## src/rtl/ps2_host_tx.sv

```systemverilog
// Host-to-device PS/2 command transmitter: inhibit, request-to-send, 8 data bits + odd parity + stop, then ACK check.
// Latency: INHIBIT_CYCLES + 1 cycles to request-to-send, then paced by the device clock; done/error one cycle after the final event is seen.
// Backpressure: tx_ready is low from accept until done/error; tx_valid while not ready is dropped, never queued. Optional watchdog: PS2_TX_TIMEOUT_EN.
module ps2_host_tx #(
    parameter int INHIBIT_CYCLES = 12000,
    parameter int TIMEOUT_CYCLES = 2000000
) (
    input  logic       CLK,
    input  logic       RST_N,
    input  logic [7:0] tx_data,
    input  logic       tx_valid,
    output logic       tx_ready,
    output logic       tx_busy,
    output logic       tx_done,
    output logic       tx_error,
    input  logic       PS2_CLK,
    input  logic       PS2_DATA,
    output logic       PS2_CLK_OE,
    output logic       PS2_DATA_OE
);

    localparam int INH_W = (INHIBIT_CYCLES > 1) ? $clog2(INHIBIT_CYCLES) : 1;
    localparam logic [INH_W-1:0] INH_LAST = INH_W'(INHIBIT_CYCLES - 1);

    typedef enum logic [2:0] {
        S_IDLE,
        S_INHIBIT,
        S_REQ,
        S_SEND,
        S_ACK,
        S_WAIT_IDLE
    } state_t;

    state_t           state;
    logic [INH_W-1:0] inh_cnt;
    logic [3:0]       bit_cnt;
    logic [3:0]       bit_cnt_nxt;
    logic [7:0]       data_q;
    logic             parity_q;

    logic clk_meta;
    logic clk_sync;
    logic clk_prev;
    logic data_meta;
    logic data_sync;
    logic fall;
    logic timeout_hit;

    // Two-flop synchronisers on both lines plus one history flop for clock edge detection; idle lines read high.
    always_ff @(posedge CLK or negedge RST_N) begin
        if (!RST_N) begin
            clk_meta  <= 1'b1;
            clk_sync  <= 1'b1;
            clk_prev  <= 1'b1;
            data_meta <= 1'b1;
            data_sync <= 1'b1;
        end else begin
            clk_meta  <= PS2_CLK;
            clk_sync  <= clk_meta;
            clk_prev  <= clk_sync;
            data_meta <= PS2_DATA;
            data_sync <= data_meta;
        end
    end

    assign fall = clk_prev & ~clk_sync;

    // Bit counter saturates at 15 so a misbehaving device can never wrap it back into the data range.
    assign bit_cnt_nxt = (bit_cnt == 4'hF) ? bit_cnt : bit_cnt + 4'd1;

`ifdef PS2_TX_TIMEOUT_EN
    localparam int WD_W = (TIMEOUT_CYCLES > 1) ? $clog2(TIMEOUT_CYCLES + 1) : 1;
    localparam logic [WD_W-1:0] WD_LAST = WD_W'(TIMEOUT_CYCLES - 1);

    logic [WD_W-1:0] wd_cnt;
    logic            in_watch;

    assign in_watch = (state == S_SEND) || (state == S_ACK) || (state == S_WAIT_IDLE);

    // Watchdog runs only while waiting on the device; it is held at zero elsewhere so it starts clean on entry to SEND.
    always_ff @(posedge CLK or negedge RST_N) begin
        if (!RST_N) begin
            wd_cnt <= '0;
        end else if (!in_watch) begin
            wd_cnt <= '0;
        end else begin
            wd_cnt <= wd_cnt + 1'b1;
        end
    end

    assign timeout_hit = in_watch && (wd_cnt == WD_LAST);
`else
    // No watchdog: a silent device holds the transfer until reset.
    assign timeout_hit = 1'b0;
`endif

    assign tx_busy = ~tx_ready;

    // Transfer sequencer with registered line enables and status pulses.
    always_ff @(posedge CLK or negedge RST_N) begin
        if (!RST_N) begin
            state       <= S_IDLE;
            inh_cnt     <= '0;
            bit_cnt     <= '0;
            data_q      <= '0;
            parity_q    <= 1'b0;
            tx_ready    <= 1'b1;
            tx_done     <= 1'b0;
            tx_error    <= 1'b0;
            PS2_CLK_OE  <= 1'b0;
            PS2_DATA_OE <= 1'b0;
        end else begin
            tx_done  <= 1'b0;
            tx_error <= 1'b0;
            case (state)
                S_IDLE: begin
                    PS2_CLK_OE  <= 1'b0;
                    PS2_DATA_OE <= 1'b0;
                    tx_ready    <= 1'b1;
                    if (tx_valid) begin
                        data_q     <= tx_data;
                        parity_q   <= ~^tx_data;
                        tx_ready   <= 1'b0;
                        PS2_CLK_OE <= 1'b1;
                        inh_cnt    <= '0;
                        state      <= S_INHIBIT;
                    end
                end

                S_INHIBIT: begin
                    if (inh_cnt == INH_LAST) begin
                        PS2_DATA_OE <= 1'b1;
                        state       <= S_REQ;
                    end else begin
                        inh_cnt <= inh_cnt + 1'b1;
                    end
                end

                S_REQ: begin
                    PS2_CLK_OE <= 1'b0;
                    bit_cnt    <= '0;
                    state      <= S_SEND;
                end

                S_SEND: begin
                    if (timeout_hit) begin
                        PS2_CLK_OE  <= 1'b0;
                        PS2_DATA_OE <= 1'b0;
                        tx_error    <= 1'b1;
                        tx_ready    <= 1'b1;
                        state       <= S_IDLE;
                    end else if (fall) begin
                        bit_cnt <= bit_cnt_nxt;
                        if (bit_cnt < 4'd8) begin
                            PS2_DATA_OE <= ~data_q[bit_cnt[2:0]];
                        end else if (bit_cnt == 4'd8) begin
                            PS2_DATA_OE <= ~parity_q;
                        end else begin
                            PS2_DATA_OE <= 1'b0;
                            state       <= S_ACK;
                        end
                    end
                end

                S_ACK: begin
                    // A device decision on this cycle takes priority over the watchdog.
                    if (fall) begin
                        if (!data_sync) begin
                            state <= S_WAIT_IDLE;
                        end else begin
                            tx_error <= 1'b1;
                            tx_ready <= 1'b1;
                            state    <= S_IDLE;
                        end
                    end else if (timeout_hit) begin
                        PS2_CLK_OE  <= 1'b0;
                        PS2_DATA_OE <= 1'b0;
                        tx_error    <= 1'b1;
                        tx_ready    <= 1'b1;
                        state       <= S_IDLE;
                    end
                end

                S_WAIT_IDLE: begin
                    if (clk_sync && data_sync) begin
                        tx_done  <= 1'b1;
                        tx_ready <= 1'b1;
                        state    <= S_IDLE;
                    end else if (timeout_hit) begin
                        PS2_CLK_OE  <= 1'b0;
                        PS2_DATA_OE <= 1'b0;
                        tx_error    <= 1'b1;
                        tx_ready    <= 1'b1;
                        state       <= S_IDLE;
                    end
                end

                default: begin
                    PS2_CLK_OE  <= 1'b0;
                    PS2_DATA_OE <= 1'b0;
                    tx_ready    <= 1'b1;
                    state       <= S_IDLE;
                end
            endcase
        end
    end

endmodule

```

## config.mk

```make
export PLATFORM = asap7
export DESIGN_NAME = ps2_host_tx
export DESIGN_NICKNAME = d
export VERILOG_FILES = /design/src/rtl/ps2_host_tx.sv
export SDC_FILE = /design/constraint.sdc
export NUM_CORES = 1
export LEC_CHECK = 0
export ABC_CLOCK_PERIOD_IN_PS = 420
export BUFFER_PORTS_ARGS = -buffer_cell BUFx2_ASAP7_75t_R
export CORE_MARGIN = 1
export CORE_UTILIZATION = 42
export CORNER = BC
export CTS_CLUSTER_SIZE = 14
export DETAILED_ROUTE_END_ITERATION = 8
export GPL_ROUTABILITY_DRIVEN = 0
export GPL_TIMING_DRIVEN = 0
export SETUP_SLACK_MARGIN = 40.0
export SKIP_CTS_REPAIR_TIMING = 1
export SYNTH_ARGS = -nofsm -noshare
export SYNTH_HDL_FRONTEND = slang
export SYNTH_SLANG_ARGS = --single-unit
export TNS_END_PERCENT = 30
```

## constraint.sdc

```tcl
# times in ps, capacitances in fF
create_clock -name CLK -period 420 [get_ports CLK]
set_input_delay 42 -clock CLK [delete_from_list [all_inputs] [get_ports CLK]]
set_output_delay 42 -clock CLK [all_outputs]
set_load 5 [all_outputs]
```

Yosys cells after proc, flatten, opt, wreduce, memory -nomap -nowiden
Cells that the tools add are included. Widths: inputs -> output; s select.

Register bits: 40. Output and inout bits: 6. Logic and storage cells: 92. Bits in writable memories: 0. Bits in latches: 0. Bits in read-only memories: 0. Input bits: 13. Memories kept: 0.

Bitwise operators: 7. Divide/modulo/power cells: 0. Multiply operators: 0. Shifts and indexed selects: 0. Reduce and logical (&&, ||, !) cells: 14. Order comparisons: 2. $add $sub $neg: 2. Eq/ne operators: 18. Muxes and demuxes: 34.

Operators by type and width (number): $mux 14 (2); $pmux 14 s2 (1); $mux 3 (8); $ne 2x2->1 const B (10); $pmux 3 s6 (1); $mux 1 (15); $add 14x1->14 const B (1); $eq 14x14->1 const B (1); $reduce_and 3->1 (3); $eq 4x4->1 const B (2); $mux 4 (2); $pmux 4 s2 (1); $reduce_xnor 8->1 (1); $reduce_and 7->1 (1); $eq 3x2->1 const B (2); $eq 3x3->1 const B (2); $not 1->1 (6); $reduce_or 3->1 (2); $add 4x1->4 const B (1); $lt 3x4->1 const B (1); $lt 4x4->1 const B (1); $pmux 1 s4 (1); $reduce_and 4->1 (1); $reduce_bool 2->1 (2); 9 further kinds (9).

Longest topological paths before layout
Gate-level depths: netlist (run 1).

Depth in word-level cells: 6. Gate-level depth with buffers: 6. Mapped depth without buffers: 5.

Worst setup path before layout (run 1)
No wires, ideal clock.

Path kind: reg-to-reg. Start: register inh_cnt[0]. End: register state[0]. Data required time: 404.7 ps. Stages on the path, launching flop included: 7. Arrival time: 203.4 ps. Library setup time: 15.3 ps. Period minus slack after synthesis: 218.8 ps. Path buffers: 1. Path slack: 201.2 ps. Cells stage by stage: DFFASRHQNx1 > OR4x2 > OR3x2 > OA21x2 > BUFx6f > OR5x1 > OAI21x1.

Longest elaborated chain between the ends: 3.

Ends and longest elaborated chain: start: declaration (RTL line 35) `logic [INH_W-1:0] inh_cnt;`; start signal: assignment (RTL line 135) `inh_cnt <= inh_cnt + 1'b1;`; $eq 14x14->1 (RTL line 131) `if (inh_cnt == INH_LAST) begin`; $ne 2x2->1 (no source line); $reduce_and 7->1 (no source line); end signal: assignment (RTL line 126) `state <= S_INHIBIT;`; end signal: assignment (RTL line 133) `state <= S_REQ;`; end signal: assignment (RTL line 142) `state <= S_SEND;`; end: declaration (RTL line 34) `state_t state;`.

No other way between the ends. A chain may end at the register's enable or synchronous reset.

Worst setup path in the final report (run 1)
Same ends and word-level chain as after synthesis.

==> flow_metrics.env, run 1 <==
export IMPL_status="finished, final reports clean"
export IMPL_dieWidth_um=10.97
export IMPL_clock_sinks=40
export IMPL_fill_cells=428
export IMPL_overflow=0
export IMPL_ys_top_cells_by_area="DFFASRHQNx1 (45%), OAI21x1 (6.2%), AO21x1 (4.7%)"
export IMPL_worstPathMaxFanout=10
export IMPL_synth_distinct_cells=34
export IMPL_die_area_um2=120.3
export IMPL_final_period_utilization_pct=55.49
export IMPL_post_synth_top_area_cell="DFFASRHQNx1"
export IMPL_period_needed_ps=233.1
export IMPL_grt_max_degree=41
export IMPL_nNetsFinal=309
export IMPL_io_buffers=18
export IMPL_area_growth_pct=17.87
export IMPL_fin_cells=361
export IMPL_num_rows=32
export IMPL_worst_setup_path_end_kind="flop"
export IMPL_worstSetupPathType="flop to flop"
export IMPL_route_detailed_drc=0
export IMPL_cap_violations=0
export IMPL_ys_seq_area_share_pct=44.89
export IMPL_num_vias=2282
export IMPL_cp_data_arrival_time_ps=260
export IMPL_hold_violations=0
export IMPL_grtUsageTotal_pct=6.174
export IMPL_final_cell_mix="DFFASRHQNx1 (40), TIEHIx1 (40), BUFx2 (33), INVx1 (29)"
export IMPL_netlist_instances=230
export IMPL_synth_area_um2=33.78
export IMPL_avgViaCountPerCell=6.321
export IMPL_wl_m2_um=249
export IMPL_wirelength_um=575
export IMPL_p_leak_nw=19.04
export IMPL_grt_pass1_wl_um=970
export IMPL_m3_length_um=277
export IMPL_placedCellCount=351
export IMPL_finalSetupViolations=0
export IMPL_root_buffer="BUFx2"
export IMPL_fin_skew_ps=3.800
export IMPL_yosysTopAreaCellShare_pct=44.89
export IMPL_top_layer="M5"
export IMPL_ant_nets=0
export IMPL_first_pass_iters=3
export IMPL_numCtsBuffers=5
export IMPL_yosys_warnings=1
export IMPL_tightestPinTransition_ps=138.7
export IMPL_start_util_pct=43.88
export IMPL_fin_setup_tns_ps=0
export IMPL_cts_max_path_buffers=2
export IMPL_maxSlewViolCount=0
export IMPL_pin_count=19
export IMPL_fp_dieH_um=10.97
export IMPL_avgSynthCellArea_um2=0.1469
export IMPL_hp_class="input pin to flop"
export IMPL_cts_tree="done"
export IMPL_cts_reportedPaths_clkPinSlew_ps=29
export IMPL_insertion_delay_ps=40
export IMPL_critPathRequiredTime_ps=447
export IMPL_antenna_cells=0
export IMPL_htree_levels=2
export IMPL_grt_setup_unrepaired="no"
export IMPL_irDropWorstVdd_v=0.003859
export IMPL_dpl_hpwl_um=409.1
export IMPL_relSlewSlack_pct=56.65
export IMPL_startpoint_type="flop"
export IMPL_grt_pass1_vias=2140
export IMPL_r2r_slack_ps=187
export IMPL_m4WireLength_um=32
export IMPL_ys_ff_latch=40
export IMPL_core_um2=76.98
export IMPL_fmax_ghz=4.291
export IMPL_drive_gt1_share_pct=30.30
export IMPL_power_density_nw_per_um2=16160
export IMPL_drt_initial_drc_count=62
export IMPL_wl_per_cell_um=1.593
==> report_power, final <==
group          total, mW  internal (mW)  switching [mW]
Combinational      0.341          0.159           0.182
Clock              0.107         0.0590          0.0480
Sequential         0.196          0.165          0.0307
==> cell type report <==
| cell class | count | area [um^2] | area share, % |
|---|---|---|---|
| well taps | 64 | 1.866 | 4.687 |
| flip-flops and latches | 40 | 15.16 | 38.08 |
| repair buffers | 20 | 1.458 | 3.662 |
| inverters | 29 | 1.268 | 3.186 |
| clock buffers | 8 | 1.006 | 2.527 |
| plain buffers | 10 | 0.8748 | 2.197 |
| multi-input cells | 150 | 16.43 | 41.27 |
| tie cells | 40 | 1.750 | 4.394 |
==> worst max-delay path: stages, from the launching register on <==
cell         delay [ps]
DFFASRHQNx1          61
OR4x2                47
OR3x2                31
OA21x2               24
BUFx6f               18
OR5x1                32
OAI21x1               7
==> synthesized netlist by cell type <==
master	instances
DFFASRHQNx1	40
INVx1	29
AO21x1	18
OAI21x1	18
AND2x2	13
OR3x1	12
NAND2x1	9
AND3x1	8
BUFx2	8
OA21x2	8
NOR2x1	7
OR2x2	7
XNOR2x2	7
OA31x2	6
OR4x1	5
AO22x1	4
AO32x1	4
OA211x2	4
OR5x1	4
AND4x1	3
AOI21x1	2
BUFx6f	2
AND2x4	1
AND4x2	1
AO31x2	1
AOI211x1	1
AOI22x1	1
NOR3x1	1
OAI22x1	1
OR3x2	1
OR3x4	1
OR4x2	1
TIEHIx1	1
XOR2x2	1
==> metrics by stage <==
stage / cell area, um^2 / setup WS (ps) / power [mW] / util [%] / hold slack (ps)
floorplan: 35.49 / 201.2 / 0.4961 / - / 16.21
global placement: 38.67 / 191.7 / 0.5393 / 50.23 / 31.02
detailed placement: 38.67 / 190.6 / 0.5402 / 50.23 / 31.12
CTS: 39.67 / 187.6 / 0.6459 / 51.53 / -3.219
global route: 39.82 / 181.8 / 0.6681 / 51.72 / 6.157
finish: 39.82 / 186.9 / 0.6436 / 51.72 / 8.870
==> final timing paths <==
path,to,depth (start not counted),start
min in group asynchronous,data_q[5],1,RST_N
worst min register to register,data_sync,1,data_meta
max in group asynchronous,clk_prev,1,RST_N
worst min-delay path,clk_meta,2,PS2_CLK
worst max-delay path,state[0],6,inh_cnt[0]
worst max register to register,state[0],6,inh_cnt[0]
==> flip-flops by register name, summed over array words and instances (netlist names), 3 cells and up <==
signal	cells
data_q	8
inh_cnt	14
bit_cnt	4
state	3
==> kinds of logic (layout without fill, tap and decap cells) <==
family | count (synthesis) | count (layout) | synth area share (%)
buf+inv | 39 | 67 | 6.344
compound gates | 68 | 68 | 24.26
simple gates | 74 | 74 | 20.59
xor+xnor | 8 | 8 | 3.798
flops | 40 | 40 | 44.89
other cells | 1 | 40 | 0.1295
==> metal layers <==
layer | global-route usage (%) | vias up
M3 | 11.85 | 79
M2 | 14.62 | 1298
M5 | 2.058 | 0
M7 | 0 | -
M1 | - | 890
M4 | 1.685 | 15
M6 | 0 | 0
No activity file was read; power rests on OpenSTA's default activity.
==> run 2: changes to the inputs <==
- ABC_AREA: default -> 1
- ABC_CLOCK_PERIOD_IN_PS: 420 -> 220
- clock period: 420 -> 220 ps (I/O delays scaled with it)
==> flow_metrics.env, run 2 <==
export IMPL_die_area_um2=127.5
export IMPL_insertion_delay_ps=41
export IMPL_cap_violations=0
export IMPL_wl_per_cell_um=1.413
export IMPL_seqPwrFrac_pct=26.7
export IMPL_cp_slowest_stage_delay_ps=54
export IMPL_hp_class="input pin to flop"
export IMPL_numCtsBuffers=5
export IMPL_ys_top_cells_by_area="DFFASRHQNx1 (42%), NOR2x1 (7.5%), NAND2x1 (7.0%)"
export IMPL_switching_share_pct=45.00
export IMPL_tightestPinTransition_ps=136.5
export IMPL_grt_pass1_wl_um=976
export IMPL_ant_nets=0
export IMPL_path_common_cell="NAND2x1"
export IMPL_status="finished, final reports clean"
export IMPL_reg_top3="inh_cnt x14, data_q x8, bit_cnt x4"
export IMPL_path_cells="NOR2x1 -> NAND2x2 -> INVx2 -> NAND2x1 -> OAI21x1 -> BUFx6f -> OR3x1 -> NAND2x1"
export IMPL_cell_internal_pwr_mw=0.7910
export IMPL_critPathRequiredTime_ps=247
export IMPL_hold_violations=0
export IMPL_yosys_warnings=1
export IMPL_m3_length_um=333
export IMPL_m4WireLength_um=24
export IMPL_largest_register="inh_cnt"
export IMPL_maxSlewViolCount=0
export IMPL_route_detailed_drc=0
export IMPL_core_um2=84.77
export IMPL_cts_tree="done"
export IMPL_switchingPower_mw=0.6471
export IMPL_ys_seq_area_share_pct=41.82
export IMPL_num_vias=2416
export IMPL_first_pass_iters=2
export IMPL_grt_pass1_vias=2205
export IMPL_synth_most_common_cell="DFFASRHQNx1"
export IMPL_grtUsageTotal_pct=6.012
export IMPL_whs_ps=2.939
export IMPL_fill_cells=506
export IMPL_placed_area_um2=41.29
export IMPL_startpoint_type="flop"
export IMPL_nNetsFinal=375
export IMPL_fp_dieH_um=11.29
export IMPL_cts_reportedPaths_clkPinSlew_ps=29
export IMPL_irDropWorstVdd_v=0.006325
export IMPL_critPathTopFamily="simple AND/OR/NAND/NOR gates"
export IMPL_register_area_um2=15.16
export IMPL_io_buffers=18
export IMPL_start_util_pct=42.78
export IMPL_grt_setup_unrepaired="yes"
export IMPL_wl_m2_um=230
export IMPL_dpl_hpwl_um=442.6
export IMPL_synth_distinct_cells=28
export IMPL_multi_input_area_um2=18.68
export IMPL_fin_setup_tns_ps=0
export IMPL_fmax_ghz=5.330
export IMPL_ys_flop_type="DFFASRHQNx1"
export IMPL_pin_count=19
export IMPL_num_rows=34
export IMPL_drive_gt1_share_pct=31.96
export IMPL_fin_util_pct=53.90
export IMPL_area_growth_pct=26.02
export IMPL_worstPathMaxFanout=9
export IMPL_relSlewSlack_pct=57.35
export IMPL_netlist_instances=259
export IMPL_fin_area_um2=45.69
export IMPL_overflow=0
export IMPL_largest_reg_flops=14
export IMPL_avgSynthCellArea_um2=0.1400
export IMPL_drt_initial_drc_count=16
export IMPL_synth_area_um2=36.26
export IMPL_power_mw=1.438
export IMPL_combPwrFrac_pct=61.8
export IMPL_clock_sinks=40
export IMPL_post_synth_top_area_cell="DFFASRHQNx1"
export IMPL_final_period_utilization_pct=85.28
export IMPL_path_buf_inv=2
export IMPL_avgViaCountPerCell=5.606
export IMPL_async_reset_ff_share_pct=100.0
export IMPL_root_buffer="BUFx2"
export IMPL_wirelength_um=609
export IMPL_yosysTopAreaCellShare_pct=41.82
export IMPL_cts_max_path_buffers=2
export IMPL_yosys_top_cells_count="DFFASRHQNx1 (40), INVx1 (34), NOR2x1 (31)"
export IMPL_dieWidth_um=11.29
export IMPL_htree_levels=2
export IMPL_fin_skew_ps=3.892
export IMPL_crit_slowest_cell="DFFASRHQNx1"
export IMPL_power_density_nw_per_um2=31470
export IMPL_worst_setup_path_end_kind="flop"
export IMPL_pwr_share_clk_pct=11.5
export IMPL_period_needed_ps=187.6
export IMPL_grt_max_degree=41
export IMPL_antenna_cells=0
export IMPL_final_cell_mix="DFFASRHQNx1 (40), TIEHIx1 (40), BUFx2 (35), INVx1 (31), BUFx3 (30)"
export IMPL_finalSetupViolations=0
export IMPL_p_leak_nw=23.73
export IMPL_cp_data_arrival_time_ps=215
export IMPL_ys_ff_latch=40
export IMPL_worstSetupPathType="flop to flop"
run 2: cell types whose count changed after synthesis, sizes merged, moves of 7 or more:
| cell | previous run | this run |
|---|---|---|
| NAND2 | 9 | 31 |
| AND2 | 14 | 5 |
| NOR2 | 7 | 34 |
| INV | 29 | 39 |
| OR2 | 7 | 0 |
| XOR2 | 1 | 11 |
| AOI21 | 2 | 14 |
| OR3 | 14 | 1 |
| NAND3 | 0 | 7 |
run 2: worst paths after layout:
kind | start | end | slack [ps] | cells after the start
worst max register to register | inh_cnt[2] | inh_cnt[12] | 32 | 8
worst max-delay path | inh_cnt[2] | inh_cnt[12] | 32 | 8
worst min-delay path | tx_data[0] | data_q[0] | 3 | 3
worst min register to register | clk_meta | clk_sync | 32 | 1
min in group asynchronous | RST_N | bit_cnt[3] | 5 | 1
max in group asynchronous | RST_N | tx_ready | 165 | 1
run 2: cells by family after synthesis:
| kind of cell | synth area share [%] |
|---|---|
| AO/OA/AOI/OAI | 18.54 |
| XOR/XNOR | 5.750 |
| buffers and inverters | 7.358 |
| flip-flops | 41.82 |
| other | 0.1206 |
| AND/OR/NAND/NOR | 26.42 |
run 2: power by group through the flow:
stage	registers, mW	clock network [mW]	logic, mW
global route	0.388	0.178	0.932
finish	0.384	0.165	0.889
floorplan	0.396	0	0.669
detailed placement	0.399	0	0.757
CTS	0.392	0.171	0.759
global placement	0.399	0	0.755
run 2: final cells by class:
| type | count | share of cell area (%) |
|---|---|---|
| Buffer | 7 | 1.787 |
| Sequential cell | 40 | 33.18 |
| Multi-Input combinational cell | 172 | 40.87 |
| Inverter | 39 | 4.308 |
| Clock inverter | 2 | 0.3510 |
| Timing Repair Buffer | 57 | 10.02 |
| Tie cell | 40 | 3.829 |
| Clock buffer | 6 | 1.308 |
| Tap cell | 68 | 4.340 |
run 2: metal layers:
metal  global-route usage (%)  part of all wire [%]  up-vias
M5                      2.111                   3.3        0
M7                          0                     0        -
M4                      1.518                   3.9       19
M2                      12.60                    38     1347
M3                      12.95                    55       55
M1                          -                     -      995
M6                          0                     0        0
run 2: through the flow:
| step | std cells | setup slack, ps |
|---|---|---|
| floorplan | 298 | 38.98 |
| global placement | 384 | 27.82 |
| detailed placement | 384 | 27.13 |
| CTS | 392 | 22.99 |
| global route | 431 | 26.95 |
| finish | 431 | 32.39 |
run 2: worst register-to-register path: cells and delay by family (launching register included):
kind | cells | stage delay (ps)
AOI/OAI and AO/OA | 1 | 9
DFF | 1 | 54
buffers and inverters | 2 | 26
and+or+nand+nor | 5 | 86
